This design was run with a modified .lib file in place of the original IHP SG13G2 PDK's. Gate delays, capacitances and power were changed (see the excerpt below), so these are not the results of the original IHP SG13G2. The PDK's .lef, .gds and wire RC files are unchanged.

--- src/rtl/queue_motion.sv ---
// queue_motion: per-frame motion and game-state controller for the "queue" sprite.
// Turns button levels into walk/jump motion once per frame_tick and tracks the
// INITIAL/PLAYING game state. Outputs change only on frame_tick, except at reset.
// Optional build macro QUEUE_WRAP_EN: horizontal motion wraps at the screen edges
// instead of clamping. Vertical motion is the same in both builds.
module queue_motion #(
    parameter int unsigned START_X  = 320,
    parameter int unsigned X_MIN    = 30,
    parameter int unsigned X_MAX    = 609,
    parameter int unsigned Y_MIN    = 50,
    parameter int unsigned FLOOR_Y  = 429,
    parameter int unsigned STEP_X   = 2,
    parameter int unsigned JUMP_V   = 12,
    parameter int unsigned GRAVITY  = 1,
    parameter int unsigned MAX_FALL = 15
) (
    input  logic       clk,
    input  logic       rst_n,
    input  logic       frame_tick,
    input  logic       start,
    input  logic       game_over,
    input  logic       btn_left,
    input  logic       btn_right,
    input  logic       btn_jump,
    output logic [9:0] posX,
    output logic [8:0] posY,
    output logic       state,
    output logic       animation_state,
    output logic       in_air
);

    localparam int unsigned XW = 10;
    localparam int unsigned YW = 9;
    localparam int unsigned VW = 6;
    localparam int unsigned AW = 11;

    localparam logic signed [AW-1:0] X_MIN_S   = AW'(X_MIN);
    localparam logic signed [AW-1:0] X_MAX_S   = AW'(X_MAX);
    localparam logic signed [AW-1:0] Y_MIN_S   = AW'(Y_MIN);
    localparam logic signed [AW-1:0] FLOOR_Y_S = AW'(FLOOR_Y);
    localparam logic signed [AW-1:0] STEP_X_S  = AW'(STEP_X);
    localparam logic signed [VW-1:0] JUMP_V_S  = VW'(JUMP_V);
    localparam logic signed [VW-1:0] GRAV_S    = VW'(GRAVITY);
    localparam logic signed [VW-1:0] VY_FLOOR  = -$signed(VW'(MAX_FALL));
    localparam logic signed [VW-1:0] VY_ZERO   = '0;

    typedef enum logic {
        G_INITIAL = 1'b0,
        G_PLAYING = 1'b1
    } game_e;

    typedef enum logic [1:0] {
        M_GROUND  = 2'd0,
        M_RISING  = 2'd1,
        M_FALLING = 2'd2
    } motion_e;

    game_e                game_q,       game_d;
    motion_e              motion_q,     motion_d;
    logic [XW-1:0]        pos_x_q,      pos_x_d;
    logic [YW-1:0]        pos_y_q,      pos_y_d;
    logic signed [VW-1:0] vy_q,         vy_d;
    logic                 face_q,       face_d;
    logic                 in_air_q,     in_air_d;
    logic                 start_pend_q, start_pend_d;
    logic                 go_pend_q,    go_pend_d;
    logic                 jump_armed_q, jump_armed_d;

    logic                 move_l;
    logic                 move_r;
    logic signed [AW-1:0] x_cur;
    logic signed [AW-1:0] x_cand;
    logic signed [AW-1:0] y_next;
    logic signed [VW-1:0] vy_dec;
    logic signed [VW-1:0] vy_new;

    // Next-state: pending-flag latching, game FSM, horizontal and vertical motion
    always_comb begin
        game_d       = game_q;
        motion_d     = motion_q;
        pos_x_d      = pos_x_q;
        pos_y_d      = pos_y_q;
        vy_d         = vy_q;
        face_d       = face_q;
        in_air_d     = in_air_q;
        start_pend_d = start_pend_q | start;
        go_pend_d    = go_pend_q | game_over;
        jump_armed_d = jump_armed_q;

        move_l = btn_left & ~btn_right;
        move_r = btn_right & ~btn_left;
        x_cur  = $signed({1'b0, pos_x_q});
        x_cand = x_cur;
        if (move_l) begin
            x_cand = x_cur - STEP_X_S;
        end else if (move_r) begin
            x_cand = x_cur + STEP_X_S;
        end

        y_next = $signed({2'b00, pos_y_q}) - {{(AW-VW){vy_q[VW-1]}}, vy_q};
        vy_dec = vy_q - GRAV_S;
        vy_new = (vy_dec < VY_FLOOR) ? VY_FLOOR : vy_dec;

        if (frame_tick) begin
            // Flags seen at this tick are consumed; a pulse on this very cycle waits for the next tick
            start_pend_d = start;
            go_pend_d    = game_over;
            if (!btn_jump) begin
                jump_armed_d = 1'b1;
            end

            case (game_q)
                G_INITIAL: begin
                    if (start_pend_q) begin
                        game_d   = G_PLAYING;
                        pos_x_d  = XW'(START_X);
                        pos_y_d  = YW'(FLOOR_Y);
                        vy_d     = '0;
                        motion_d = M_GROUND;
                        in_air_d = 1'b0;
                    end
                end
                default: begin
                    if (go_pend_q) begin
                        game_d   = G_INITIAL;
                        motion_d = M_GROUND;
                        vy_d     = '0;
                        in_air_d = 1'b0;
                    end else begin
                        if (move_l) begin
                            face_d = 1'b0;
                        end else if (move_r) begin
                            face_d = 1'b1;
                        end
`ifdef QUEUE_WRAP_EN
                        if (x_cand < X_MIN_S) begin
                            pos_x_d = XW'(X_MAX);
                        end else if (x_cand > X_MAX_S) begin
                            pos_x_d = XW'(X_MIN);
                        end else begin
                            pos_x_d = XW'(x_cand);
                        end
`else
                        if (x_cand < X_MIN_S) begin
                            pos_x_d = XW'(X_MIN);
                        end else if (x_cand > X_MAX_S) begin
                            pos_x_d = XW'(X_MAX);
                        end else begin
                            pos_x_d = XW'(x_cand);
                        end
`endif
                        case (motion_q)
                            M_GROUND: begin
                                if (btn_jump && jump_armed_q) begin
                                    vy_d         = JUMP_V_S;
                                    motion_d     = M_RISING;
                                    in_air_d     = 1'b1;
                                    jump_armed_d = 1'b0;
                                end
                            end
                            default: begin
                                if (y_next < Y_MIN_S) begin
                                    pos_y_d  = YW'(Y_MIN);
                                    vy_d     = '0;
                                    motion_d = M_FALLING;
                                end else if (y_next >= FLOOR_Y_S) begin
                                    pos_y_d  = YW'(FLOOR_Y);
                                    vy_d     = '0;
                                    motion_d = M_GROUND;
                                    in_air_d = 1'b0;
                                end else begin
                                    pos_y_d  = YW'(y_next);
                                    vy_d     = vy_new;
                                    motion_d = (vy_new > VY_ZERO) ? M_RISING : M_FALLING;
                                end
                            end
                        endcase
                    end
                end
            endcase
        end
    end

    // State register with synchronous active-low reset
    always_ff @(posedge clk) begin
        if (!rst_n) begin
            game_q       <= G_INITIAL;
            motion_q     <= M_GROUND;
            pos_x_q      <= XW'(START_X);
            pos_y_q      <= YW'(FLOOR_Y);
            vy_q         <= '0;
            face_q       <= 1'b1;
            in_air_q     <= 1'b0;
            start_pend_q <= 1'b0;
            go_pend_q    <= 1'b0;
            jump_armed_q <= 1'b1;
        end else begin
            game_q       <= game_d;
            motion_q     <= motion_d;
            pos_x_q      <= pos_x_d;
            pos_y_q      <= pos_y_d;
            vy_q         <= vy_d;
            face_q       <= face_d;
            in_air_q     <= in_air_d;
            start_pend_q <= start_pend_d;
            go_pend_q    <= go_pend_d;
            jump_armed_q <= jump_armed_d;
        end
    end

    assign posX            = pos_x_q;
    assign posY            = pos_y_q;
    assign state           = game_q;
    assign animation_state = face_q;
    assign in_air          = in_air_q;

endmodule

--- config.mk ---
export PLATFORM = ihp-sg13g2
export DESIGN_NAME = queue_motion
export DESIGN_NICKNAME = d
export VERILOG_FILES = /design/src/rtl/queue_motion.sv
export SDC_FILE = /design/constraint.sdc
export NUM_CORES = 1
export LEC_CHECK = 0
export BUFFER_PORTS_ARGS = -buffer_cell sg13g2_buf_4
export CAP_MARGIN = 10
export CORE_ASPECT_RATIO = 0.8
export CORE_MARGIN = 22
export CORE_UTILIZATION = 60
export CTS_CLUSTER_DIAMETER = 100
export DETAILED_ROUTE_END_ITERATION = 8
export GPL_TIMING_DRIVEN = 0
export HOLD_SLACK_MARGIN = 0.15
export LIB_FILES = /design/modified/sg13g2_stdcell_typ_1p20V_25C.lib
export PLACE_DENSITY = 0.82
export SLEW_MARGIN = 5
export SYNTH_ARGS = -nofsm -noshare
export SYNTH_HDL_FRONTEND = slang
export SYNTH_SLANG_ARGS = --single-unit
--- constraint.sdc ---
create_clock -name clk -period 1.4 [get_ports clk]
set_input_delay 0.28 -clock clk [delete_from_list [all_inputs] [get_ports clk]]
set_output_delay 0.28 -clock clk [all_outputs]
set_load 0.01 [all_outputs]
--- ihp-sg13g2_excerpts/config.mk ---
# Some lines of ihp-sg13g2/config.mk
# A value set with ?= is a default, which the design's own settings replace.
export DONT_USE_CELLS += \
sg13g2_lgcp_1 \
sg13g2_sighold \
sg13g2_slgcp_1 \
sg13g2_dfrbp_2
export IO_PLACER_V ?= Metal2
export IO_PLACER_H ?= Metal3
export CORE_MARGIN ?= 17.5
export PLACE_DENSITY ?= 0.65
export MIN_ROUTING_LAYER    ?= Metal2
export MAX_ROUTING_LAYER    ?= Metal5
--- ihp-sg13g2_excerpts/tech.lef ---
# Some lines of ihp-sg13g2/lef/sg13g2_tech.lef
LAYER Metal1
  TYPE ROUTING ;
  DIRECTION HORIZONTAL ;
  PITCH 0.42 ;
  WIDTH 0.16 ;
END Metal1
LAYER Metal2
  TYPE ROUTING ;
  DIRECTION VERTICAL ;
  PITCH 0.48 ;
  WIDTH 0.20 ;
END Metal2
LAYER Metal3
  TYPE ROUTING ;
  DIRECTION HORIZONTAL ;
  PITCH 0.42 ;
  WIDTH 0.20 ;
END Metal3
LAYER Metal4
  TYPE ROUTING ;
  DIRECTION VERTICAL ;
  PITCH 0.48 ;
  WIDTH 0.20 ;
END Metal4
LAYER Metal5
  TYPE ROUTING ;
  DIRECTION HORIZONTAL ;
  PITCH 0.42 ;
  WIDTH 0.20 ;
END Metal5
# Some lines of ihp-sg13g2/lef/sg13g2_stdcell.lef
SITE CoreSite
  CLASS CORE ;
  SIZE 0.48 BY 3.78 ;
END CoreSite
--- ihp-sg13g2_excerpts/setRC.tcl ---
# Some lines of ihp-sg13g2/setRC.tcl
# Resistance in kohm and capacitance in pF, per um of wire. Final timing uses extracted values instead.
set_layer_rc -layer Metal2 -resistance 2.53519E-03 -capacitance 1.69121E-04
set_layer_rc -layer Metal3 -resistance 1.54329E-03 -capacitance 1.82832E-04
set_layer_rc -layer Metal4 -resistance 6.31424E-04 -capacitance 1.66454E-04
set_layer_rc -layer Metal5 -resistance 6.84051E-04 -capacitance 8.57431E-05
set_wire_rc -signal -resistance 2.07259E-03 -capacitance 1.73072E-04
set_wire_rc -clock -resistance 2.48603E-03 -capacitance 1.44812E-04
--- ihp-sg13g2_excerpts/modified/cells.lib ---
/* modified .lib: these are not the original PDK's values */
/* An excerpt, not the whole library; the values are the modified ones that the flow read. It holds,
   for a selection of cell families, the type with the most instances after synthesis (run 1). It
   also covers part of the worst setup path after layout (run 1). Delay tables are given for some
   arcs of that path, cut to the rows and columns near its slews and loads. Where several tables fit
   an arc's edges, the slowest sets its delay; tables that set no delay on this path are left out.
   Further tables are examples, with their first few index points only. Everything else is left out.
   */
/* /design/modified/sg13g2_stdcell_typ_1p20V_25C.lib (modified) */
library (sg13g2_stdcell_typ_1p20V_25C) {
  delay_model : table_lookup;
  capacitive_load_unit (1,pf);
  leakage_power_unit : "1pW";
  time_unit : "1ns";
  voltage_unit : "1V";
  nom_voltage : 1.2;
  power_lut_template (POWER_7x7ds1) {
    variable_1 : input_transition_time;
    variable_2 : total_output_net_capacitance;
  }
  lu_table_template (TIMING_DELAY_7x7ds1) {
    variable_1 : input_net_transition;
    variable_2 : total_output_net_capacitance;
  }
  power_lut_template (passive_POWER_7x1ds1) {
    variable_1 : input_transition_time;
  }
  cell (sg13g2_a21oi_1) {
    area : 9.072;
    cell_leakage_power : 128.214;
    pin (Y) {
      direction : "output";
      function : "!((A1*A2)+B1)";
      internal_power () {
        related_pin : "B1";
        rise_power (POWER_7x7ds1) {
          index_1 ("0.0186, 0.0966, 0.174");
          index_2 ("0.001, 0.0234");
          values ( \
            "0.0019843, 0.00238021", \
            "0.00193171, 0.00216001", \
            "0.00206797, 0.00209228" \
          );
        }
      }
    }
    pin (A1) {
      direction : "input";
      capacitance : 0.00304406;
    }
    pin (A2) {
      direction : "input";
      capacitance : 0.00307998;
    }
    pin (B1) {
      direction : "input";
      capacitance : 0.00290707;
    }
  }
  cell (sg13g2_a221oi_1) {
    area : 14.5152;
    pin (Y) {
      direction : "output";
      function : "!((A1*A2)+(B1*B2)+C1)";
      timing () {
        related_pin : "A2";
        timing_sense : negative_unate;
        timing_type : combinational;
        when : "(A1 * !B1 * !B2 * !C1)";
        cell_fall (TIMING_DELAY_7x7ds1) {
          index_1 ("0.0186, 0.0966, 0.174");
          index_2 ("0.001, 0.0234");
          values ( \
            "0.0276013, 0.0776575", \
            "0.0441967, 0.0963305", \
            "0.056037, 0.113037" \
          );
        }
      }
    }
    pin (A1) {
      direction : "input";
      capacitance : 0.00299622;
    }
    pin (A2) {
      direction : "input";
      capacitance : 0.00303249;
    }
    pin (B1) {
      direction : "input";
      capacitance : 0.00295378;
    }
    pin (B2) {
      direction : "input";
      capacitance : 0.0030508;
    }
    pin (C1) {
      direction : "input";
      capacitance : 0.00288446;
    }
  }
  cell (sg13g2_and2_1) {
    area : 9.072;
    cell_leakage_power : 118.345;
    pin (X) {
      direction : "output";
      function : "(A*B)";
      timing () {
        related_pin : "A";
        timing_sense : positive_unate;
        timing_type : combinational;
        cell_rise (TIMING_DELAY_7x7ds1) {
          index_1 ("0.0186, 0.0966, 0.174");
          index_2 ("0.001, 0.0234, 0.039");
          values ( \
            "0.0404415, 0.0824, 0.109059", \
            "0.0600772, 0.102629, 0.129242", \
            "0.0729627, 0.116019, 0.142769" \
          );
        }
      }
    }
    pin (A) {
      direction : "input";
      capacitance : 0.00355958;
    }
    pin (B) {
      direction : "input";
      capacitance : 0.00355057;
    }
  }
  cell (sg13g2_buf_1) {
    area : 7.2576;
    cell_leakage_power : 71.7061;
    pin (X) {
      direction : "output";
      function : "A";
      timing () {
        related_pin : "A";
        timing_sense : positive_unate;
        timing_type : combinational;
        cell_rise (TIMING_DELAY_7x7ds1) {
          index_1 ("0.0966, 0.174, 0.3294");
          index_2 ("0.001, 0.0234, 0.039");
          values ( \
            "0.0572523, 0.102967, 0.133084", \
            "0.0716137, 0.117838, 0.147897", \
            "0.0917065, 0.139866, 0.169868" \
          );
        }
      }
    }
    pin (A) {
      direction : "input";
      capacitance : 0.00276134;
    }
  }
  cell (sg13g2_dfrbpq_1) {
    area : 48.9888;
    cell_leakage_power : 541.147;
    pin (Q) {
      direction : "output";
      function : "IQ";
      timing () {
        related_pin : "CLK";
        timing_sense : non_unate;
        timing_type : rising_edge;
        cell_rise (TIMING_DELAY_7x7ds1) {
          index_1 ("0.0186, 0.0966");
          index_2 ("0.001, 0.0234");
          values ( \
            "0.0844085, 0.11964", \
            "0.104697, 0.140239" \
          );
        }
      }
    }
    pin (CLK) {
      direction : "input";
      capacitance : 0.00301895;
      internal_power () {
        rise_power (passive_POWER_7x1ds1) {
          index_1 ("0.0186, 0.0966");
          values ( \
            "0.00773276, 0.00746235" \
          );
        }
      }
    }
    pin (D) {
      direction : "input";
      capacitance : 0.00154739;
    }
    pin (RESET_B) {
      direction : "input";
      capacitance : 0.00554446;
    }
    ff (IQ,IQN) {
      clear : "RESET_B'";
      clocked_on : "CLK";
      next_state : "D";
    }
  }
  cell (sg13g2_inv_1) {
    area : 5.4432;
    cell_leakage_power : 75.6038;
    pin (Y) {
      direction : "output";
      function : "!(A)";
      timing () {
        related_pin : "A";
        timing_sense : negative_unate;
        timing_type : combinational;
        cell_rise (TIMING_DELAY_7x7ds1) {
          index_1 ("0.0186, 0.0966, 0.174");
          index_2 ("0.001, 0.0234, 0.039");
          values ( \
            "0.0100767, 0.0415995, 0.0627871", \
            "0.0195184, 0.0624157, 0.0844476", \
            "0.0242351, 0.0789047, 0.103506" \
          );
        }
      }
    }
    pin (A) {
      direction : "input";
      capacitance : 0.00346961;
    }
  }
  cell (sg13g2_mux2_1) {
    area : 18.144;
    cell_leakage_power : 270.973;
    pin (X) {
      direction : "output";
      function : "(!S*A0)+(S*A1)";
      timing () {
        related_pin : "A0";
        timing_sense : positive_unate;
        timing_type : combinational;
        cell_rise (TIMING_DELAY_7x7ds1) {
          index_1 ("0.0186, 0.0966, 0.174");
          index_2 ("0.001, 0.0234, 0.039");
          values ( \
            "0.0427694, 0.0810001, 0.105031", \
            "0.0619949, 0.100406, 0.124489", \
            "0.0750777, 0.113972, 0.138132" \
          );
        }
      }
    }
    pin (A0) {
      direction : "input";
      capacitance : 0.00414302;
    }
    pin (A1) {
      direction : "input";
      capacitance : 0.00429807;
    }
    pin (S) {
      direction : "input";
      capacitance : 0.00752496;
    }
  }
  cell (sg13g2_nand2_1) {
    area : 7.2576;
    cell_leakage_power : 69.0588;
    pin (Y) {
      direction : "output";
      function : "!(A*B)";
    }
    pin (A) {
      direction : "input";
      capacitance : 0.00291479;
    }
    pin (B) {
      direction : "input";
      capacitance : 0.0030079;
    }
  }
  cell (sg13g2_nand2b_1) {
    area : 9.072;
    pin (Y) {
      direction : "output";
      function : "!(!A_N*B)";
      timing () {
        related_pin : "A_N";
        timing_sense : positive_unate;
        timing_type : combinational;
        cell_rise (TIMING_DELAY_7x7ds1) {
          index_1 ("0.0966, 0.174");
          index_2 ("0.001, 0.0234");
          values ( \
            "0.0606632, 0.107554", \
            "0.0755972, 0.122917" \
          );
        }
      }
    }
    pin (A_N) {
      direction : "input";
      capacitance : 0.0022646;
    }
    pin (B) {
      direction : "input";
      capacitance : 0.00305562;
    }
  }
  cell (sg13g2_nor2_1) {
    area : 7.2576;
    cell_leakage_power : 72.1434;
    pin (Y) {
      direction : "output";
      function : "!(A+B)";
    }
    pin (A) {
      direction : "input";
      capacitance : 0.00377044;
    }
    pin (B) {
      direction : "input";
      capacitance : 0.00361963;
    }
  }
  cell (sg13g2_nor4_1) {
    area : 10.8864;
    pin (Y) {
      direction : "output";
      function : "!(A+B+C+D)";
      timing () {
        related_pin : "D";
        timing_sense : negative_unate;
        timing_type : combinational;
        cell_rise (TIMING_DELAY_7x7ds1) {
          index_1 ("0.0186, 0.0966");
          index_2 ("0.001, 0.0234");
          values ( \
            "0.0613029, 0.292988", \
            "0.0823367, 0.314898" \
          );
        }
      }
    }
    pin (A) {
      direction : "input";
      capacitance : 0.00370357;
    }
    pin (B) {
      direction : "input";
      capacitance : 0.00372372;
    }
    pin (C) {
      direction : "input";
      capacitance : 0.00368569;
    }
    pin (D) {
      direction : "input";
      capacitance : 0.00351241;
    }
  }
  cell (sg13g2_o21ai_1) {
    area : 9.072;
    cell_leakage_power : 146.902;
    pin (Y) {
      direction : "output";
      function : "!((A1+A2)*B1)";
      timing () {
        related_pin : "A1";
        timing_sense : negative_unate;
        timing_type : combinational;
        cell_rise (TIMING_DELAY_7x7ds1) {
          index_1 ("0.0186, 0.0966, 0.174");
          index_2 ("0.001, 0.0234, 0.039");
          values ( \
            "0.0347576, 0.116286, 0.172112", \
            "0.0495811, 0.133137, 0.189109", \
            "0.0592197, 0.147558, 0.203735" \
          );
        }
      }
      internal_power () {
        related_pin : "B1";
        rise_power (POWER_7x7ds1) {
          index_1 ("0.0186, 0.0966, 0.174");
          index_2 ("0.001, 0.0234, 0.039");
          values ( \
            "0.00119104, 0.00155222, 0.00154686", \
            "0.00108318, 0.00138622, 0.00141363", \
            "0.00118746, 0.00128449, 0.00138039" \
          );
        }
      }
    }
    pin (A1) {
      direction : "input";
      capacitance : 0.00495618;
    }
    pin (A2) {
      direction : "input";
      capacitance : 0.00491068;
    }
    pin (B1) {
      direction : "input";
      capacitance : 0.00471816;
    }
  }
  cell (sg13g2_or2_1) {
    area : 9.072;
    cell_leakage_power : 80.4265;
    pin (X) {
      direction : "output";
      function : "(A+B)";
      timing () {
        related_pin : "A";
        timing_sense : positive_unate;
        timing_type : combinational;
        cell_rise (TIMING_DELAY_7x7ds1) {
          index_1 ("0.0186, 0.0966, 0.174");
          index_2 ("0.001, 0.0234, 0.039");
          values ( \
            "0.0411477, 0.0893089, 0.121015", \
            "0.0682772, 0.11682, 0.148565", \
            "0.0857728, 0.134951, 0.166666" \
          );
        }
      }
    }
    pin (A) {
      direction : "input";
      capacitance : 0.00259219;
    }
    pin (B) {
      direction : "input";
      capacitance : 0.00241198;
    }
  }
  cell (sg13g2_tiehi) {
    area : 7.2576;
    cell_leakage_power : 41.8076;
    pin (L_HI) {
      direction : "output";
      function : "1";
    }
  }
  cell (sg13g2_xnor2_1) {
    area : 14.5152;
    cell_leakage_power : 231.773;
    pin (Y) {
      direction : "output";
      function : "!(A^B)";
      timing () {
        related_pin : "A";
        timing_sense : non_unate;
        timing_type : combinational;
        cell_rise (TIMING_DELAY_7x7ds1) {
          index_1 ("0.0186, 0.0966");
          index_2 ("0.001, 0.0234");
          values ( \
            "0.0293739, 0.100664", \
            "0.0442464, 0.118035" \
          );
        }
      }
    }
    pin (A) {
      direction : "input";
      capacitance : 0.00624019;
    }
    pin (B) {
      direction : "input";
      capacitance : 0.00564802;
    }
  }
}
Results with the modified .lib:
Use of the excerpt's cells after synthesis (run 1)
{"cell": "o21ai_1", "count": 49, "total_area_um2": 444.5}
{"cell": "nor2_1", "count": 38, "total_area_um2": 275.8}
{"cell": "a21oi_1", "count": 35, "total_area_um2": 317.5}
{"cell": "dfrbpq_1", "count": 33, "total_area_um2": 1616.6}
{"cell": "nand2_1", "count": 33, "total_area_um2": 239.5}
{"cell": "inv_1", "count": 17, "total_area_um2": 92.5}
{"cell": "nand2b_1", "count": 16, "total_area_um2": 145.2}
{"cell": "and2_1", "count": 10, "total_area_um2": 90.7}
{"cell": "xnor2_1", "count": 8, "total_area_um2": 116.1}
{"cell": "a221oi_1", "count": 6, "total_area_um2": 87.1}
{"cell": "nor4_1", "count": 6, "total_area_um2": 65.3}
{"cell": "or2_1", "count": 6, "total_area_um2": 54.4}
{"cell": "buf_1", "count": 6, "total_area_um2": 43.5}
{"cell": "mux2_1", "count": 2, "total_area_um2": 36.3}
{"cell": "tiehi", "count": 1, "total_area_um2": 7.3}
{"cell": "other types (23)", "count": 101, "total_area_um2": 1137.2}
{"cell": "all cells", "count": 367, "total_area_um2": 4769.6}

Cell delays on the worst setup path of the routed design (run 1)
Extracted parasitics: loads include the wires, and delays are computed at the effective capacitance, not at the whole load.
{"block": "layout_path_start", "kind": "register to register", "launch_clock_arrival_ns": 0.1524}
{"cell": "dfrbpq_1", "arc": "CLK to Q", "edges": "rise to rise", "input_wire_delay_ns": 0.0000, "input_transition_ns": 0.0274, "fanout": 1, "load_cap_pF": 0.0110, "cell_delay_ns": 0.1024}
{"cell": "buf_8", "arc": "A to X", "edges": "rise to rise", "input_wire_delay_ns": 0.0001, "input_transition_ns": 0.0291, "fanout": 2, "load_cap_pF": 0.0153, "cell_delay_ns": 0.0459}
{"cell": "buf_2", "arc": "A to X", "edges": "rise to rise", "input_wire_delay_ns": 0.0002, "input_transition_ns": 0.0148, "fanout": 8, "load_cap_pF": 0.0473, "cell_delay_ns": 0.0858}
{"cell": "nor2b_2", "arc": "A to Y", "edges": "rise to fall", "input_wire_delay_ns": 0.0011, "input_transition_ns": 0.0712, "fanout": 1, "load_cap_pF": 0.0060, "cell_delay_ns": 0.0354}
{"cell": "buf_4", "arc": "A to X", "edges": "fall to fall", "input_wire_delay_ns": 0.0001, "input_transition_ns": 0.0242, "fanout": 3, "load_cap_pF": 0.0154, "cell_delay_ns": 0.0518}
{"cell": "buf_4", "arc": "A to X", "edges": "fall to fall", "input_wire_delay_ns": 0.0002, "input_transition_ns": 0.0182, "fanout": 8, "load_cap_pF": 0.0492, "cell_delay_ns": 0.0655}
{"cell": "nand2b_2", "arc": "A_N to Y", "edges": "fall to fall", "input_wire_delay_ns": 0.0001, "input_transition_ns": 0.0352, "fanout": 3, "load_cap_pF": 0.0199, "cell_delay_ns": 0.0959}
{"cell": "o21ai_1", "arc": "A1 to Y", "edges": "fall to rise", "input_wire_delay_ns": 0.0002, "input_transition_ns": 0.0526, "fanout": 4, "load_cap_pF": 0.0231, "cell_delay_ns": 0.1224}
{"cell": "buf_1", "arc": "A to X", "edges": "rise to rise", "input_wire_delay_ns": 0.0002, "input_transition_ns": 0.1316, "fanout": 2, "load_cap_pF": 0.0122, "cell_delay_ns": 0.0866}
{"cell": "nand3_1", "arc": "A to Y", "edges": "rise to fall", "input_wire_delay_ns": 0.0002, "input_transition_ns": 0.0416, "fanout": 4, "load_cap_pF": 0.0216, "cell_delay_ns": 0.1276}
{"cell": "nor3_1", "arc": "C to Y", "edges": "fall to rise", "input_wire_delay_ns": 0.0002, "input_transition_ns": 0.1392, "fanout": 1, "load_cap_pF": 0.0039, "cell_delay_ns": 0.1002}
{"cell": "a22oi_1", "arc": "B2 to Y", "edges": "rise to fall", "input_wire_delay_ns": 0.0000, "input_transition_ns": 0.0894, "fanout": 1, "load_cap_pF": 0.0060, "cell_delay_ns": 0.0410}
{"cell": "o21ai_1", "arc": "B1 to Y", "edges": "fall to rise", "input_wire_delay_ns": 0.0001, "input_transition_ns": 0.0352, "fanout": 3, "load_cap_pF": 0.0194, "cell_delay_ns": 0.0509}
{"cell": "buf_1", "arc": "A to X", "edges": "rise to rise", "input_wire_delay_ns": 0.0004, "input_transition_ns": 0.1135, "fanout": 4, "load_cap_pF": 0.0211, "cell_delay_ns": 0.1013}
{"cell": "a221oi_1", "arc": "A2 to Y", "edges": "rise to fall", "input_wire_delay_ns": 0.0002, "input_transition_ns": 0.0648, "fanout": 1, "load_cap_pF": 0.0039, "cell_delay_ns": 0.0440}
{"cell": "nor4_1", "arc": "D to Y", "edges": "fall to rise", "input_wire_delay_ns": 0.0000, "input_transition_ns": 0.0388, "fanout": 1, "load_cap_pF": 0.0028, "cell_delay_ns": 0.0856}
{"cell": "nand2b_1", "arc": "A_N to Y", "edges": "rise to rise", "input_wire_delay_ns": 0.0000, "input_transition_ns": 0.0988, "fanout": 1, "load_cap_pF": 0.0017, "cell_delay_ns": 0.0626}
{"block": "layout_path_end", "t_arrival_ns": 1.4606, "required_time_ns": 1.4915, "setup_slack_ns": 0.0309}

Results with the modified .lib:
==> metrics.md, run 1 <==
| Metric | Value |
|---|---|
| Status | completed |
| Post-DP HPWL | 8635 um |
| Yosys cell types | 38 |
| Worst setup path category | flip-flop to flip-flop |
| H-Tree Depth | 3 |
| Arr. time, crit path | 1.46 ns |
| Max Freq | 730.4 MHz |
| # diodes | 0 |
| Crit end category | flip-flop |
| Vias | 3,121 |
| Tap cells | 0 |
| Setup Skew | 0.005999 ns |
| DRT Pass-1 Iters | 5 |
| GRT Overall Usage | 8.991% |
| GRT overflow | 0 |
| Final Setup Violations | 0 |
| Worst skew pair latency | 0.16 ns |
| Syn. warnings | 1 |
| Gpl congestion | 0.4916 |
| Synthesis-to-finish area growth | 25.94% |
| Post-Syn Area per Cell | 13.00 um2 |
| DP Worst Slack | -0.2068 ns |
| Pleak | 0.1080 uW |
| Post-route minimum period | 1.369 ns |
| Post-Syn Area | 4770 um2 |
| Clock Path Buffers | 2 |
| Layout cell share with drive strength beyond 1 | 16.60% |
| Required time worst endpoint | 1.49 ns |
| Fin. max-slew vios | 0 |
| Reg area | 1617 um2 |
| Die area | 17,780 um2 |
| DIE WIDTH | 143.7 um |
| Pin count of the biggest net entering global routing | 9 |
| CTS sink count | 33 |
| Pwr Density | 270.4 nW/um2 |
| CTS tree | built |
| HP Class | flip-flop to flip-flop |
| Hold depth | 1 |
| Yosys top cell by area | dfrbpq_1 |
| Hold WS | 0.1598 ns |
| Final Hold Vio Count | 0 |
| Die Span Y | 123.8 um |
| Dpl cell area | 5554 um2 |
| Seq/Total Area, Yosys | 33.89% |
| Top-area cell type share of the netlist area | 33.89% |
| CTS hold repair buffers | 0 |
| Startpoint Class | flip-flop |
| Drt drc | 0 |
| Core Rows | 20 |
| Vias in the first global route | 2,987 |
| Multi-input gate area | 2965 um2 |
| Post-synthesis cell count | 367 |
| Total core area | 7512 um2 |
| Tcrit/Tclk final | 97.79% |
| Clk root buf | buf_4 |
| First-pass GRT wire length | 18,390 um |
| RSZ-0062 raised after global routing | true |
| Vias per cell | 6.395 |
| Final worst slack | 0.03094 ns |
| Least-Margin Pin Slew | 0.2579 ns |
| PortBufs | 28 |
| Initial antenna violation count | 0 |
| DR WL/cell | 23.71 um |
| Yosys reg bits | 33 |
| Nets | 491 |
| Cts bufs inserted | 9 |
| Fillers | 336 |
| Max-fanout violation count | 0 |
| Fin area | 6007 um2 |
| Synth area leaders | dfrbpq_1, o21ai_1, a21oi_1, nor2_1, nand2_1 |
| Initial Util | 63.50% |
| VDD IR max | 2565 uV |
| Relative slew margins | 89.71% |
| Clk slew on worst S/H paths | 0.03 ns |
| Max Cap Viol | 0 |
| Post-DRT Antenna Nets | 0 |
| Routed WL | 11,570 um |
| FF-to-FF path depth | 16 |
| Peak fanout along the critical path | 8 |
| # IOs | 30 |
| Initial drt markers | 211 |
| Setup TNS | 0 ns |
placed cells by master (no fill, tap or decap), drive strengths merged:
| master | count |
|---|---|
| a21o | 5 |
| a21oi | 36 |
| a221oi | 6 |
| a22oi | 12 |
| and2 | 11 |
| and3 | 3 |
| and4 | 2 |
| buf | 101 |
| dfrbpq | 33 |
| inv | 17 |
| mux2 | 2 |
| nand2 | 33 |
| nand2b | 16 |
| nand3 | 22 |
| nand3b | 2 |
| nand4 | 3 |
| nor2 | 39 |
| nor2b | 16 |
| nor3 | 16 |
| nor4 | 11 |
| o21ai | 49 |
| or2 | 7 |
| or4 | 3 |
| tiehi | 33 |
| xnor2 | 8 |
| xor2 | 2 |
sequential cells by signal, indices dropped and copies added, names as in the netlist:
register / flops
vy_q: 6
go_pend_q: 1
start_pend_q: 1
motion_q: 2
posY: 9
in_air: 1
state: 1
animation_state: 1
jump_armed_q: 1
posX: 10
path summary, 6_finish.rpt:
kind	start	to	slack, ns
worst max register to register	vy_q[2]$_SDFFE_PN0P_	motion_q[1]$_SDFFE_PN0P_	0.03
worst min register to register	jump_armed_q$_SDFFE_PN1P_	jump_armed_q$_SDFFE_PN1P_	0.16
worst max-delay path	vy_q[2]$_SDFFE_PN0P_	motion_q[1]$_SDFFE_PN0P_	0.03
worst min-delay path	jump_armed_q$_SDFFE_PN1P_	jump_armed_q$_SDFFE_PN1P_	0.16
synth_stat cells (all sizes together):
| cell type | n |
|---|---|
| o21ai | 49 |
| nor2 | 39 |
| a21oi | 36 |
| dfrbpq | 33 |
| nand2 | 33 |
| nand3 | 22 |
| inv | 17 |
| nand2b | 16 |
| nor2b | 16 |
| nor3 | 16 |
| a22oi | 12 |
| buf | 12 |
| and2 | 11 |
| nor4 | 11 |
| xnor2 | 8 |
| or2 | 7 |
| a221oi | 6 |
| a21o | 5 |
| and3 | 3 |
| nand4 | 3 |
| or4 | 3 |
| and4 | 2 |
| mux2 | 2 |
| nand3b | 2 |
| xor2 | 2 |
| tiehi | 1 |
timing repair:
| item | in CTS | in global routing |
|---|---|---|
| endpoints found under the setup margin | 17 | 19 |
| pin swaps | 6 | 10 |
| resized for setup | 6 | 11 |
| setup buffers | 9 | 16 |
stage by stage:
| stage | total power [uW] | cells | utilization [%] |
|---|---|---|---|
| floorplan | 1077 | 399 | - |
| global placement | 1137 | 427 | 72.00 |
| detailed placement | 1155 | 447 | 73.94 |
| CTS | 1614 | 472 | 77.71 |
| global route | 1702 | 488 | 79.98 |
| finish | 1625 | 488 | 79.98 |
metal layers:
metal / part of all wire, % / wire (um) / track usage, % / up-vias
Metal1: - / - / - / 1531
Metal2: 44 / 5078 / 20.55 / 1383
Metal3: 47 / 5471 / 15.52 / 203
Metal4: 8.7 / 1012 / 0.3843 / 4
Metal5: 0.061 / 7 / 0 / -
report_power, final:
group	internal, uW	switching, uW
Sequential	887	17.9
Clock	173	277
Combinational	76.7	193
Total	1140	488
critical path, cell delays in order (launching register included):
cell      delay, ns
dfrbpq_1       0.10
buf_8          0.05
buf_2          0.09
nor2b_2        0.04
buf_4          0.05
buf_4          0.07
nand2b_2       0.10
o21ai_1        0.12
buf_1          0.09
nand3_1        0.13
nor3_1         0.10
a22oi_1        0.04
o21ai_1        0.05
buf_1          0.10
a221oi_1       0.04
nor4_1         0.09
nand2b_1       0.06
area by class of cell:
type	count	area share, %
Buffer	12	2.054
Clock buffer	16	3.232
Inverter	17	1.540
Multi-Input combinational cell	304	49.35
Sequential cell	33	26.91
Tie cell	33	3.987
Timing Repair Buffer	73	12.93
cell families after synthesis:
family	after synthesis	share of synthesized area (%)
flip-flops	33	33.89
AO/OA/AOI/OAI	108	22.17
buffers and inverters	29	4.527
multiplexers	2	0.7608
XOR/XNOR	10	3.043
other	1	0.1522
AND/OR/NAND/NOR	184	35.45
Power figures use the tool's default switching activity.
==> run 2, diff against run 1 <==
--- a/config.mk
+++ b/config.mk
@@ -5,6 +5,7 @@
 export SDC_FILE = /design/constraint.sdc
 export NUM_CORES = 1
 export LEC_CHECK = 0
+export ABC_AREA = 1
 export BUFFER_PORTS_ARGS = -buffer_cell sg13g2_buf_4
 export CAP_MARGIN = 10
 export CORE_ASPECT_RATIO = 0.8
Results with the modified .lib:
==> run 2 against run 1 <==
Core utilization shrank 5.1 points. Wire length shrank 22%. Worst hold slack gained 0.0059 ns. Clock power shrank 4.4%. Area after synthesis shrank 2.2%. Clock skew shrank 0.0031 ns. Sequential share of layout area grew 2.1 points. Sequential power grew 4.8%. Setup slack gained 0.29 ns. Design area shrank 7.3%. Global-route usage shrank 1.7 points.
==> metrics.md, run 2 <==
| Metric | Value |
|---|---|
| Most common cell in the netlist | inv_1 |
| Layout cell share with drive strength beyond 1 | 16.25% (-0.35 points) |
| Pwr Density | 317.6 nW/um2 (+17%) |
| Initial drt markers | 110 (-48%) |
| GRT Overall Usage | 7.338% (-1.7 points) |
| Setup Skew | 0.002853 ns (-0.003146 ns) |
| Setup Buffers After CTS | 0 (-9) |
| Seq/Total Area, Yosys | 34.66% (+0.76 points) |
| Initial antenna violation count | 0 (unchanged) |
| Tap cells | 0 (unchanged) |
| Fin. max-slew vios | 0 (unchanged) |
| Syn. warnings | 1 (unchanged) |
| Die Span Y | 122.9 um (-0.72%) |
| Arr. time, crit path | 1.17 ns (-0.29 ns) |
| Total core area | 7439 um2 (-0.97%) |
| Post-DRT Antenna Nets | 0 (unchanged) |
| Vias in the first global route | 2,609 (-13%) |
| # diodes | 0 (unchanged) |
| H-Tree Depth | 3 (unchanged) |
| Clock Path Buffers | 2 (unchanged) |
| Commonest non-fill, non-tap cells in the layout | inv_1, a21oi_1, nand2_1 |
| Status | completed |
| Routed wl Metal4 | 235 um (-77%) |
| Tcrit/Tclk final | 76.84% (-21 points) |
| Pleak | 0.1176 uW (+8.9%) |
| Final worst slack | 0.3242 ns (+0.2933 ns) |
| CTS hold repair buffers | 0 (unchanged) |
| DRT Pass-1 Iters | 4 (-1) |
| Post-synthesis cell count | 395 (+7.6%) |
| GRT overflow | 0 (unchanged) |
| Cts bufs inserted | 9 (unchanged) |
| Hold worst-path end | in_air$_SDFFE_PN0P_ |
| Peak fanout along the critical path | 8 (unchanged) |
| Startpoint Class | input port |
| Vias | 2,580 (-17%) |
| Drt drc | 0 (unchanged) |
| Primary FF master, synth | dfrbpq_1 |
| Synthesis-to-finish area growth | 19.41% |
| Metal2 WL | 4325 um (-15%) |
| Least-Margin Pin Slew | 0.1947 ns (-0.06319 ns) |
| Max Freq | 929.6 MHz (+27%) |
| Yosys cell types | 26 (-32%) |
| Post-Syn Area | 4665 um2 (-2.2%) |
| PortBufs | 29 (+3.6%) |
| RSZ-0062 raised after global routing | false |
| Vias per cell | 5.375 (-16%) |
| Worst skew pair latency | 0.15 ns (about the same) |
| DP Worst Slack | 0.1832 ns (+0.3899 ns) |
| First-pass GRT wire length | 14,780 um (-20%) |
| Die area | 17,520 um2 (-1.5%) |
| Clk slew on worst S/H paths | 0.03 ns (about the same) |
| DR WL/cell | 18.73 um (-21%) |
| Max Cap Viol | 0 (unchanged) |
| Detail Route Metal3 WL | 4369 um (-20%) |
| Worst R2R Setup Slack | 0.38 ns (+0.35 ns) |
| VDD IR max | 3432 uV (+34%) |
| Nets | 483 (-1.6%) |
| Pin count of the biggest net entering global routing | 9 (unchanged) |
| Top-area cell type share of the netlist area | 34.66% (+0.76 points) |
| Critical Path Source | btn_right |
| Yosys reg bits | 33 (unchanged) |
| Max reg flops | 10 (unchanged) |
| Final Hold Vio Count | 0 (unchanged) |
| Post-Syn Area per Cell | 11.81 um2 (-9.1%) |
| FF-to-FF path depth | 16 (unchanged) |
| HP Class | flip-flop to flip-flop |
| Core Rows | 20 (unchanged) |
| Crit end category | flip-flop |
| Relative slew margins | 92.23% (+2.5 points) |
| R2R Path Start | posX[1]$_SDFFE_PN0P_ |
| Routed WL | 8988 um (-22%) |
| # IOs | 30 (unchanged) |
| Synth cell count leaders | inv_1, a21oi_1, nand2_1 |
| Setup TNS | 0 ns (unchanged) |
| Gpl congestion | 0.4931 (+0.31%) |
| Synth area leaders | dfrbpq_1, a21oi_1, inv_1, nand2_1, o21ai_1 |
| CTS tree | built |
| Reg-to-reg endpoint | posX[0]$_SDFFE_PN0P_ |
| CTS sink count | 33 (unchanged) |
| Post-CTS sizing | 0 (-6) |
| Post-DP HPWL | 7222 um (-16%) |
| Clk root buf | buf_4 |
| Worst setup path category | input port to flip-flop |
| Hold depth | 2 (+1) |
| Final Setup Violations | 0 (unchanged) |
| Max-fanout violation count | 0 (unchanged) |
| Commonest non-fill, non-tap cell in the layout | inv_1 |
| Initial Util | 62.71% (-0.80 points) |
| Required time worst endpoint | 1.49 ns (about the same) |
| Post-route minimum period | 1.076 ns (-0.2933 ns) |
| DIE WIDTH | 142.6 um (-0.77%) |
| Yosys top cell by area | dfrbpq_1 |
| Hold_sp | in_air$_SDFFE_PN0P_ |
[run 2: cell families after synthesis]
| family | Yosys count | synth area share (%) |
|---|---|---|
| buf+inv | 99 | 12.10 |
| other cells | 1 | 0.1556 |
| flops | 33 | 34.66 |
| xor+xnor | 20 | 6.223 |
| simple gates | 130 | 23.42 |
| compound gates | 112 | 23.45 |
[run 2: area by class of cell]
| cell class | instances | area (um2) |
|---|---|---|
| buffer | 4 | 36.29 |
| sequential | 33 | 1617 |
| timing repair buffer | 37 | 479.0 |
| tie | 33 | 239.5 |
| fill | 385 | 1869 |
| clock buffer | 16 | 194.1 |
| inverter | 95 | 528.0 |
| multi-input combinational | 262 | 2477 |
[run 2: worst max-delay path by stage]
stage,to,slack [ns],depth (start not counted)
floorplan,posX[5]$_SDFFE_PN0P_,0.41,15
global placement,posX[0]$_SDFFE_PN0P_,0.26,17
detailed placement,posX[0]$_SDFFE_PN0P_,0.18,17
CTS,posX[0]$_SDFFE_PN0P_,0.35,17
global route,posY[2]$_SDFFE_PN1P_,0.26,14
finish,posX[0]$_SDFFE_PN0P_,0.32,17
[run 2: per-stage QoR]
| stage | std cells | total power, uW | hold slack [ns] | cell area, um2 | utilization [%] |
|---|---|---|---|---|---|
| floorplan | 427 | 1230 | 0.1578 | 4897 | - |
| global placement | 456 | 1324 | 0.1576 | 5318 | 71.49 |
| detailed placement | 464 | 1338 | 0.1627 | 5376 | 72.27 |
| CTS | 480 | 1782 | 0.1675 | 5570 | 74.88 |
| global route | 480 | 1882 | 0.1754 | 5570 | 74.88 |
| finish | 480 | 1769 | 0.1657 | 5570 | 74.88 |
[run 2: metal layers]
metal,up-vias,part of all wire (%),track usage (%)
Metal1,1404,-,-
Metal2,1137,48,16.56
Metal3,35,49,12.98
Metal4,4,2.6,0.1565
Metal5,-,0.65,0
[run 2: worst max-delay path, stage by stage]
cell and delay, ns:
buf_4 0.05, nand3_1 0.08, inv_1 0.03, nand3_1 0.07, inv_1 0.03, nand2_2 0.06, inv_2 0.02, nand2_2 0.06
nor4_2 0.14, a21oi_1 0.04, a21oi_2 0.04, buf_1 0.11, a21oi_1 0.05, a21oi_2 0.05, inv_1 0.02, nand2_2 0.02
a21oi_2 0.02
[run 2: report_power, final]
part | switching (uW) | internal [uW]
sequential | 33.8 | 914
clock | 257 | 173
combinational | 280 | 112
total | 570 | 1200
